### src/rtl/norm_seq32.sv
// rtl/norm_seq32.sv - 32-bit normalizer: leading-zero count and left shift using one shared 16-bit leading-one detector
// Optional macro NORM_BACK2BACK_EN lets HOLD accept the next operand while the result is taken.
module norm_seq32 (
  input  logic        clk,
  input  logic        rst_n,
  input  logic        in_valid,
  output logic        in_ready,
  input  logic [31:0] in_data,
  output logic        out_valid,
  input  logic        out_ready,
  output logic [31:0] out_data,
  output logic [5:0]  out_lz,
  output logic        out_zero,
  output logic        busy
);

  typedef enum logic [2:0] {IDLE, DET_HI, DET_LO, SHIFT, HOLD} state_t;

  state_t      state_q, state_d;
  logic [31:0] data_q, data_d;
  logic [5:0]  lz_q, lz_d;
  logic        zero_q, zero_d;
  logic [31:0] out_data_q, out_data_d;
  logic [5:0]  out_lz_q, out_lz_d;
  logic        out_zero_q, out_zero_d;
  logic        out_valid_q, out_valid_d;
  logic        busy_q, busy_d;
  logic        rdy_en_q, rdy_en_d;

  logic [15:0] det_in;
  logic [3:0]  det_pos;
  logic        det_nz;

  // Detector input is parked at zero outside the two detect states.
  always_comb begin
    det_in = 16'h0000;
    if (state_q == DET_HI) det_in = data_q[31:16];
    else if (state_q == DET_LO) det_in = data_q[15:0];
  end

  always_comb begin
    det_pos = 4'd0;
    for (int i = 0; i < 16; i++) begin
      if (det_in[i]) det_pos = 4'(i);
    end
    det_nz = |det_in;
  end

  // rdy_en_q keeps in_ready low until the first clock after reset release.
`ifdef NORM_BACK2BACK_EN
  assign in_ready = rdy_en_q & ((state_q == IDLE) | ((state_q == HOLD) & out_ready));
`else
  assign in_ready = rdy_en_q & (state_q == IDLE);
`endif

  always_comb begin
    state_d    = state_q;
    data_d     = data_q;
    lz_d       = lz_q;
    zero_d     = zero_q;
    out_data_d = out_data_q;
    out_lz_d   = out_lz_q;
    out_zero_d = out_zero_q;
    rdy_en_d   = 1'b1;
    case (state_q)
      IDLE: begin
        if (in_valid && in_ready) begin
          data_d  = in_data;
          state_d = DET_HI;
        end
      end
      DET_HI: begin
        if (det_nz) begin
          lz_d    = 6'd15 - {2'b00, det_pos};
          zero_d  = 1'b0;
          state_d = SHIFT;
        end else begin
          state_d = DET_LO;
        end
      end
      DET_LO: begin
        if (det_nz) begin
          lz_d   = 6'd31 - {2'b00, det_pos};
          zero_d = 1'b0;
        end else begin
          lz_d   = 6'd32;
          zero_d = 1'b1;
        end
        state_d = SHIFT;
      end
      SHIFT: begin
        out_data_d = lz_q[5] ? 32'h0 : (data_q << lz_q[4:0]);
        out_lz_d   = lz_q;
        out_zero_d = zero_q;
        state_d    = HOLD;
      end
      HOLD: begin
        if (out_ready) begin
          state_d = IDLE;
`ifdef NORM_BACK2BACK_EN
          if (in_valid && in_ready) begin
            data_d  = in_data;
            state_d = DET_HI;
          end
`endif
        end
      end
      default: state_d = IDLE;
    endcase
    out_valid_d = (state_d == HOLD);
    busy_d      = (state_d != IDLE);
  end

  always_ff @(posedge clk or negedge rst_n) begin
    if (!rst_n) begin
      state_q     <= IDLE;
      data_q      <= 32'h0;
      lz_q        <= 6'd0;
      zero_q      <= 1'b0;
      out_data_q  <= 32'h0;
      out_lz_q    <= 6'd0;
      out_zero_q  <= 1'b0;
      out_valid_q <= 1'b0;
      busy_q      <= 1'b0;
      rdy_en_q    <= 1'b0;
    end else begin
      state_q     <= state_d;
      data_q      <= data_d;
      lz_q        <= lz_d;
      zero_q      <= zero_d;
      out_data_q  <= out_data_d;
      out_lz_q    <= out_lz_d;
      out_zero_q  <= out_zero_d;
      out_valid_q <= out_valid_d;
      busy_q      <= busy_d;
      rdy_en_q    <= rdy_en_d;
    end
  end

  assign out_data  = out_data_q;
  assign out_lz    = out_lz_q;
  assign out_zero  = out_zero_q;
  assign out_valid = out_valid_q;
  assign busy      = busy_q;

endmodule
### config.mk
export PLATFORM = ihp-sg13g2
export DESIGN_NAME = norm_seq32
export DESIGN_NICKNAME = d
export VERILOG_FILES = /design/src/rtl/norm_seq32.sv
export SDC_FILE = /design/constraint.sdc
export NUM_CORES = 1
export LEC_CHECK = 0
export ABC_AREA = 1
export BUFFER_PORTS_ARGS = -buffer_cell sg13g2_buf_2
export CELL_PAD_IN_SITES_DETAIL_PLACEMENT = 0
export CELL_PAD_IN_SITES_GLOBAL_PLACEMENT = 1
export CORE_MARGIN = 20
export CORE_UTILIZATION = 48
export DETAILED_ROUTE_END_ITERATION = 12
export PLACE_DENSITY_LB_ADDON = 0.1
export SKIP_LAST_GASP = 1
export SYNTH_ARGS = -nofsm -noshare
export SYNTH_HDL_FRONTEND = slang
export SYNTH_SLANG_ARGS = --single-unit
export TNS_END_PERCENT = 100
### constraint.sdc
create_clock -name clk -period 2.4 [get_ports clk]
set_input_delay 0.24 -clock clk [delete_from_list [all_inputs] [get_ports clk]]
set_output_delay 0.24 -clock clk [all_outputs]
set_load 0.02 [all_outputs]
# == Word-level counts from Yosys, hierarchy flattened ==
# Index checks and enable logic that the tools add are counted.
# totals
reg_bits,84
output_inout_bits,42
elab_cells,55
# classes
n_addsub,2
eq_ne,6
shifts,1
n_mux,28
n_bitwise,1
n_reduce_logical,7
# ops
operator,count
4-bit 2-to-1 mux,14
16-bit 2-to-1 mux,2
32-bit 2-to-1 mux,1
32-bit by 5-bit << shifter with 32-bit output,1
16-bit OR reduction,1
3-bit case mux with 5 select lines,1
6-bit 2-to-1 mux,2
6-bit case mux with 2 select lines,1
3-bit by 2-bit == test with 1-bit output (second input constant),2
3-bit == test (second input constant),2
3-bit 2-to-1 mux,2
5-bit by 4-bit subtractor with 6-bit output (first input constant),1
4-bit by 4-bit subtractor with 5-bit output (first input constant),1
1-bit 2-to-1 mux,4
2-bit AND reduction,2
3-bit by 1-bit == test with 1-bit output (second input constant),1
3-bit zero test,1
3-bit nonzero test,1
2-bit inequality test (second input constant),1
1-bit case mux with 2 select lines,1
2-bit nonzero test,1
1-bit AND,1
1-bit logical AND,1

# == Longest topological paths before layout ==
# Gate-level depths: netlist of run 1.
# depth
word_depth,21
ltp_mapped,14
depth_no_buf,13

# == Worst setup path before layout of run 1 ==
# OpenSTA, ideal clock, no wires.
# synth_path
kind,flip-flop to flip-flop
start,"register, netlist name out_valid"
end,register lz_q[0]
setup_ns,0.117
arrival_time_ns,1.073
required_ns,2.283
path_slack_ns,1.210
path_stages_with_launch,14
cell_sequence,dfrbpq_1 > inv_4 > nand2_2 > nor2_2 > buf_8 > nand2_1 > nand2_1 > nor2_2 > nand2_2 > nor2_2 > nand2_2 > nor2_2 > nand2_1 > nand2_1
# synth_rtl
element,line_no,source
"end signal, assigned",129,lz_q <= lz_d;
"end, declared",21,"logic [5:0] lz_q, lz_d;"

# == Worst setup path after layout of run 1 ==
# layout_path
start,register lz_q[0]
end,register out_data_q[25] (netlist: out_data[25])
# layout_via
elab_chain_len,2
# layout_lines
element,line_no,source
32-bit by 5-bit << shifter with 32-bit output,92,out_data_d = lz_q[5] ? 32'h0 : (data_q << lz_q[4:0]);
32-bit 2-to-1 mux,92,
"end signal, assigned",131,out_data_q <= out_data_d;
"end, declared",23,"logic [31:0] out_data_q, out_data_d;"
# Every way passes these cells.
# A chain may end at the register's enable or synchronous reset.

==> results_dict.tcl, run 1 <==
set metrics [dict create \
    fp.dieW_um 179 \
    clock-root-buffer "buf_4" \
    cts_resized 0 \
    grt_use_total 0.0924 \
    drtIter0Drc 394 \
    numCtsBuffers 17 \
    min_period_ps 1600 \
    fmax_mhz 625 \
    critical_path_class "register to register" \
    ir_drop_mv 16.9 \
    slowest_delay_ps 200 \
    critPathLaunchType "register" \
    clk_transition_reported_paths_ps 40 \
    final_cells 829 \
    dieArea_sq_um 32000 \
    preCtsSetupSlack_ps 831 \
    end_kind "register" \
    crit_arrival_ps 1830 \
    crit_chain "buf_1, buf_1, buf_1, buf_1, nand2_1, nand3_1, nand3_1, nand3_1, nand3_1, nand2_1, nand2_1, nand2_1" \
    min_path_type "primary input to register" \
    tapCellCount 0 \
    critical_path.slowest_cell "dfrbpq_1" \
    maxSlewViolCount 0 \
    hpwl_mm 17.6 \
    fin_skew_ps 5.98 \
    grt_max_degree 17 \
    hold_buffers 0 \
    gp_congestion 0.510 \
    htreeDepth 4 \
    cp_data_required_time_ps 2630 \
    synth_cell_types 26 \
    ys.warnings.count 1 \
    cts_num_sinks 81 \
    wl_per_cell_um 25.7 \
    postRouteAntennaNets 0 \
    drt-vias-per-instance 6.19 \
    finalSetupTns_ps 0 \
    port_buffers 77 \
    synthesis.nets 730 \
    wl_mm 21.3 \
    critPathMaxFanout 8 \
    layout.nets 852 \
    setup_violations 0 \
    p_per_area_nw_per_um2 701 \
    power.leakage_nw 555 \
    grt_pass1_vias 5131 \
    max_slew_margin 0.861 \
    fin_area_sq_um 10500 \
    ios 78 \
    firstDrtPassIters 5 \
    worst_pin_slew_ps 348 \
    final_hold_viol_count 0 \
    drv_fanout 1 \
    grt_pass1_wl_mm 33.0 \
    rsz0062_at_grt "false" \
    syn_area_per_cell_sq_um 13.3 \
    clockBufferDepth 2 \
    postCtsSetupRepairBufs 0 \
    status "finished, violations left" \
    fin_crit_sh 0.667 \
    grt-ovfl-total 0 \
    vias 5128 \
    netlist_area_sq_um 9250 \
    placed_cell_area_sq_um 10100 \
    setup_ws_ps 799 \
    die_h_um 179 \
    drcViolationCount 0 \
    netlist_instances 694 \
    cts_tree "done" \
    rows 36 \
    clock_latency_ps 340 \
    synth_seq_cells 81 \
    core_sq_um 18800 \
    violations "max-fanout violations" \
    diodes 0 \
    antenna_found_initial 0 \
    placed_cells 797 \
    area_growth_syn_to_layout_pct 14.0 \
    yosysSeqAreaShare 0.429 \
    final_layout_size_suffix_gt1_frac 0.145 \
    start_util 0.492 \
    max_cap_viol_count 0 \
]
==> cells by family after synthesis <==
group / count (synthesis) / share of synthesized area
other cells: 1 / 0.000785
simple gates: 424 / 0.381
mux: 22 / 0.0432
flops: 81 / 0.429
compound gates: 72 / 0.0724
buf+inv: 94 / 0.0730
==> critical path: cells and delay by family (launching register included) <==
kind / cells / cell delay, ps
flops: 1 / 200
simple gates: 8 / 580
buf+inv: 4 / 690
==> cell usage in the layout, fill, tap and decap left out, types with 7 or more instances in the layout <==
master,instances
buf_8,16
buf_2,77
nor2_2,11
nor2_1,46
buf_1,70
nand2_1,159
dfrbpq_1,81
a21oi_1,38
nand3_1,185
a22oi_1,7
mux2_1,22
inv_1,62
o21ai_1,26
nand2_2,11
==> layer usage <==
layer | vias to the layer above | wire length [um] | share of wire | GRT usage
Metal1 | 2643 | - | - | -
Metal2 | 2333 | 10900 | 0.51 | 0.230
Metal3 | 142 | 9530 | 0.45 | 0.148
Metal4 | 10 | 732 | 0.034 | 0.000717
Metal5 | - | 57 | 0.0027 | 0
==> report_power, final <==
part	internal (mW)	switching, mW	total, mW
Combinational	1.22	2.23	3.46
Sequential	2.71	0.322	3.03
Clock	0.522	0.377	0.899
==> synthesized netlist by cell type <==
cell        n  share of area
nand4_1     1         0.0012
nor3_1      3         0.0029
a22oi_1     7         0.0082
o21ai_1    26          0.026
inv_8       1         0.0020
buf_4       1         0.0016
nor2_2     11          0.013
buf_2      13          0.013
mux2_1     22          0.043
nand2b_1    3         0.0029
nand3_1   185           0.18
a21oi_1    38          0.037
buf_8       2         0.0051
tiehi       1        0.00078
dfrbpq_1   81           0.43
nor2_1     46          0.036
inv_2       1        0.00078
a21o_1      1         0.0014
and3_1      1         0.0014
nor3_2      1         0.0018
nor2b_1     3         0.0029
nand2_2    11          0.013
buf_1      28          0.022
nand2_1   159           0.12
inv_1      47          0.028
inv_4       1         0.0012
==> area by class of cell <==
type                       instances  area, sq um
inverter                          50          292
sequential                        81         3970
multi-input combinational        518         4600
fill                            1141         8270
clock inverter                    15         81.6
tie                                1         7.26
clock buffer                      17          392
timing repair buffer             147         1210
==> through the flow <==
stage	util	hold slack (ps)	total power, mW
floorplan	-	276	5.41
global route	0.560	48.2	7.95
finish	0.560	73.8	7.39
CTS	0.560	61.2	7.40
detailed placement	0.535	285	6.49
global placement	0.535	280	6.45
==> sequential cells by signal (all words and copies together), names as in the netlist <==
name,count
state_q,2
lz_q,6
data_q,32
out_lz,6
out_data,32
busy,1
rdy_en_q,1
out_valid,1
==> final timing paths <==
check,slack [ps],start,cells after the start,to
setup / recovery,800,lz_q[0],12,out_data[25]
hold / removal,70,in_data[1],3,data_q[1]
setup reg to reg,800,lz_q[0],12,out_data[25]
hold reg to reg,290,out_data[3],2,out_data[3]
max in group asynchronous,1700,rst_n,3,lz_q[2]
min in group asynchronous,150,rst_n,1,out_lz[4]
(Power assumes the default switching activity.)
==> inputs of run 2 (changes only) <==
Settings changed: CORE_UTILIZATION 48 to 40.
Clock period 2.4 ns to 1.3 ns, I/O delays scaled along.
==> results_dict.tcl, run 2 (synthesis gave the netlist of run 1 again) <==
set metrics [dict create \
    status "finished, violations left" \
    violations "max-fanout violations" \
    slowest_delay_ps 230 \
    numCtsBuffers 17 \
    critPathMaxFanout 7 \
    final_common_cell "nand3_1" \
    min_path_type "primary input to register" \
    wl_metal2_mm 12.2 \
    fp.dieW_um 192 \
    grt_max_degree 17 \
    start_util 0.414 \
    setup_ws_ps 6.04 \
    area_growth_syn_to_layout_pct 28.8 \
    setup_violations 0 \
    clk_transition_reported_paths_ps 30 \
    worst_pin_slew_ps 282 \
    maxSlewViolCount 0 \
    drv_fanout 1 \
    max_slew_margin 0.888 \
    metal4_length_um 766 \
    min_period_ps 1290 \
    crit_chain "inv_4, nand2_2, nor2_2, buf_8, nand2_2, o21ai_1, nor2_2, nand2_2, nor2_2, nand2_2, nor2_2, nand2_1, nand2_1" \
    rsz0062_at_grt "true" \
    rows 39 \
    cp_data_required_time_ps 1480 \
    drt-vias-per-instance 5.97 \
    cts_tree "done" \
    grt_pass1_vias 5421 \
    postRouteAntennaNets 0 \
    diodes 0 \
    clock-root-buffer "buf_8" \
    dieArea_sq_um 36900 \
    end_kind "register" \
    crit_buf_inv 2 \
    tapCellCount 0 \
    fin_skew_ps 5.81 \
    layout.nets 921 \
    gp_congestion 0.519 \
    grt_use_total 0.0861 \
    htreeDepth 4 \
    final_cell_mix "nand3_1, nand2_1, buf_1" \
    die_h_um 192 \
    antenna_found_initial 0 \
    wl_per_cell_um 26.0 \
    fmax_mhz 773 \
    critical_path.slowest_cell "dfrbpq_2" \
    drtIter0Drc 280 \
    max_cap_viol_count 0 \
    power.leakage_nw 728 \
    layout.filler_cells 1325 \
    ir_drop_mv 41.1 \
    multi_input_area_sq_um 4650 \
    preCtsSetupSlack_ps -70.1 \
    fin_crit_sh 0.995 \
    hpwl_mm 19.1 \
    core_sq_um 22400 \
    port_buffers 77 \
    routed-wl-metal3_mm 10.4 \
    drcViolationCount 0 \
    critPathLaunchType "register" \
    grt-ovfl-total 0 \
    clockBufferDepth 2 \
    p_per_area_nw_per_um2 1330 \
    register_area_sq_um 3970 \
    firstDrtPassIters 4 \
    ios 78 \
    cts_num_sinks 81 \
    critical_path_class "register to register" \
    final_hold_viol_count 0 \
    hold_ws_ps 11.3 \
    vias 5363 \
    clock_latency_ps 300 \
    grt_pass1_wl_mm 35.7 \
    final_layout_size_suffix_gt1_frac 0.195 \
    worst_path_dominant_cell_family "simple AND/OR/NAND/NOR gates" \
    crit_arrival_ps 1480 \
    wl_mm 23.4 \
]
run 2: through the flow:
step           power, mW   util  cell area (sq um)  setup TNS [ps]  cells
2_1_floorplan       9.98      -               9250               0    694
3_3_place_gp        12.6  0.476              10600               0    835
3_5_place_dp        12.7  0.476              10600            -257    835
4_1_cts             15.6  0.516              11500               0    872
5_1_grt             16.9  0.532              11900            -213    898
6_report            15.8  0.532              11900               0    898
run 2: per-layer routing:
metal / up-vias / part of all wire / track usage
Metal3: 154 / 0.44 / 0.138
Metal5: - / 0 / 0
Metal4: 0 / 0.033 / 0
Metal1: 2781 / - / -
Metal2: 2428 / 0.52 / 0.215
run 2: area by class of cell:
cell class	count	share of cell area
clock buffer	17	0.0629
multi-input combinational	518	0.391
inverter	50	0.0247
clock inverter	15	0.00686
sequential	81	0.334
timing repair buffer	216	0.181
tie	1	0.000610
run 2: path summary, 6_finish.rpt:
path                        startpoint           end  slack (ps)  cells after the start
setup / recovery             out_valid       lz_q[0]           6                     13
hold / removal              in_data[3]     data_q[3]          10                      3
setup reg to reg             out_valid       lz_q[0]           6                     13
hold reg to reg            out_data[0]   out_data[0]         290                      2
max in group asynchronous        rst_n  out_data[13]         800                      3
min in group asynchronous        rst_n    data_q[31]          70                      1
run 2: power by group:
group | internal (mW) | switching (mW)
Combinational | 3.01 | 4.44
Sequential | 5.02 | 0.637
Clock | 1.88 | 0.856
run 2: worst reg2reg max path, stage delays in order (launching register included):
cell and delay (ps):
dfrbpq_2 230, inv_4 50, nand2_2 50, nor2_2 70
buf_8 100, nand2_2 30, o21ai_1 80, nor2_2 100
nand2_2 70, nor2_2 70, nand2_2 70, nor2_2 140
nand2_1 80, nand2_1 40
run 2: repair_timing:
action                     in CTS  in global routing
gates resized for setup         2                 24
hold buffers                    4                  6
gates cloned                    0                  0
setup buffers                   1                 20
hold endpoints to repair        4                  6
pin swaps                       2                 18
setup endpoints to repair       5                 12
==> inputs of run 3 (changes only) <==
Settings changed: ABC_AREA 1 to default, CORE_UTILIZATION 40 to 44, REMOVE_ABC_BUFFERS from default to 1.
==> results_dict.tcl, run 3 <==
set metrics [dict create \
    numCtsBuffers 17 \
    synth_common_cells "dfrbpq_1, mux2_1, o21ai_1" \
    grt_pass1_wl_mm 32.9 \
    min_period_ps 1310 \
    top_layer "Metal4" \
    firstDrtPassIters 4 \
    setup_violations 2 \
    dieArea_sq_um 35200 \
    clock-root-buffer "buf_8" \
    critical_path_class "register to register" \
    gp_congestion 0.521 \
    max_cap_viol_count 0 \
    ys.flop_type "dfrbpq_1" \
    layout.nets 732 \
    hpwl_mm 17.1 \
    fmax_mhz 763 \
    final_core_util 0.568 \
    wl_mm 21.6 \
    die_h_um 188 \
    ys.warnings.count 1 \
    drv_fanout 1 \
    cp_data_required_time_ps 1460 \
    start_util 0.454 \
    cts_tree "done" \
    p_per_area_nw_per_um2 1330 \
    status "finished, violations left" \
    final_layout_size_suffix_gt1_frac 0.260 \
    grt_use_total 0.0817 \
    rows 38 \
    maxSlewViolCount 0 \
    hold_ws_ps 27.0 \
    worst_pin_slew_ps 231 \
    area_growth_syn_to_layout_pct 25.3 \
    max_slew_margin 0.908 \
    min_path_type "primary input to register" \
    yosysSeqAreaShare 0.413 \
    crit_arrival_ps 1470 \
    drcViolationCount 0 \
    postRouteAntennaNets 0 \
    diodes 0 \
    clock_latency_ps 300 \
    metal4_length_um 712 \
    cts_num_sinks 81 \
    synth.largest_area_cell "dfrbpq_1" \
    antenna_found_initial 0 \
    hold_buffers 0 \
    fp.dieW_um 188 \
    drtIter0Drc 283 \
    vias 4450 \
    clockBufferDepth 2 \
    placed_cell_area_sq_um 10800 \
    synth_cell_types 37 \
    netlist_area_sq_um 9600 \
    tapCellCount 0 \
    routed-wl-metal3_mm 9.28 \
    final_hold_viol_count 0 \
    syn_area_per_cell_sq_um 19.1 \
    final_common_cell "buf_2" \
    drt-vias-per-instance 6.28 \
    critPathLaunchType "register" \
    core_sq_um 21200 \
    critPathMaxFanout 7 \
    grt_pass1_vias 4626 \
    end_kind "register" \
    htreeDepth 4 \
    netlist_instances 502 \
    grt_max_degree 17 \
    fin_area_sq_um 12000 \
    synth_area_leaders "dfrbpq_1, mux2_1, mux4_1" \
    port_buffers 77 \
    synth_top_area_frac 0.413 \
    synth_seq_cells 81 \
    finalSetupTns_ps -12.5 \
    fin_crit_sh 1.01 \
    grt-ovfl-total 0 \
    power.leakage_nw 657 \
    violations "max-fanout violations, negative setup slack" \
    setup_ws_ps -10.7 \
    final_cell_mix "buf_2, buf_1, mux2_1" \
    clk_transition_reported_paths_ps 30 \
    total_power_mw 16.0 \
    fin_skew_ps 7.41 \
    wl_metal2_mm 11.6 \
    ios 78 \
    ir_drop_mv 14.9 \
    rsz0062_at_grt "true" \
    wl_per_cell_um 30.4 \
]
[run 3: layout make-up]
type / instances / area (sq um)
flip-flops and latches: 81 / 3970
clock buffers: 17 / 749
inverters: 20 / 111
clock inverters: 15 / 81.6
tie cells: 1 / 7.26
repair buffers: 222 / 2210
fillers: 1169 / 9130
multi-input cells: 353 / 4900
[run 3: what timing repair did]
action	4_1_cts	5_1_grt
endpoints found under the setup margin	38	39
gates resized for setup	15	29
setup buffers	15	12
pin swaps	10	28
[run 3: path summary, 6_finish.rpt]
check	startpoint	to	slack, ps	cells after the start
setup / recovery	state_q[0]	lz_q[0]	-10	8
hold / removal	in_data[22]	data_q[22]	30	2
setup reg to reg	state_q[0]	lz_q[0]	-10	8
hold reg to reg	out_lz[3]	out_lz[3]	280	2
max in group asynchronous	rst_n	data_q[29]	870	3
min in group asynchronous	rst_n	data_q[24]	110	1
[run 3: per-stage QoR]
| stage | cells | setup slack, ps |
|---|---|---|
| after floorplan | 455 | -1070 |
| after global placement | 651 | -132 |
| after detailed placement | 651 | -166 |
| after CTS | 698 | -4.01 |
| after global routing | 709 | -92.7 |
| final | 709 | -10.7 |
[run 3: cell families after synthesis]
| kind of cell | synth area share |
|---|---|
| simple gates | 0.148 |
| mux | 0.244 |
| compound gates | 0.111 |
| other cells | 0.000756 |
| buf+inv | 0.0822 |
| flops | 0.413 |
[run 3: power breakdown]
group / internal [mW] / switching, mW
clock: 1.87 / 0.857
combinational: 4.14 / 3.54
sequential: 4.85 / 0.749
total: 10.9 / 5.15
[run 3: critical path, cell delays in order, from the launching register on]
cell	delay [ps]
dfrbpq_2	220
buf_8	100
nor2b_2	100
a22oi_1	110
and4_1	210
nand4_1	130
buf_2	130
or3_1	130
o21ai_1	40
[run 3: layer usage]
layer | GRT usage | vias to the layer above
Metal1 | - | 2313
Metal3 | 0.128 | 93
Metal2 | 0.208 | 2044
Metal4 | 0 | 0
Metal5 | 0 | -
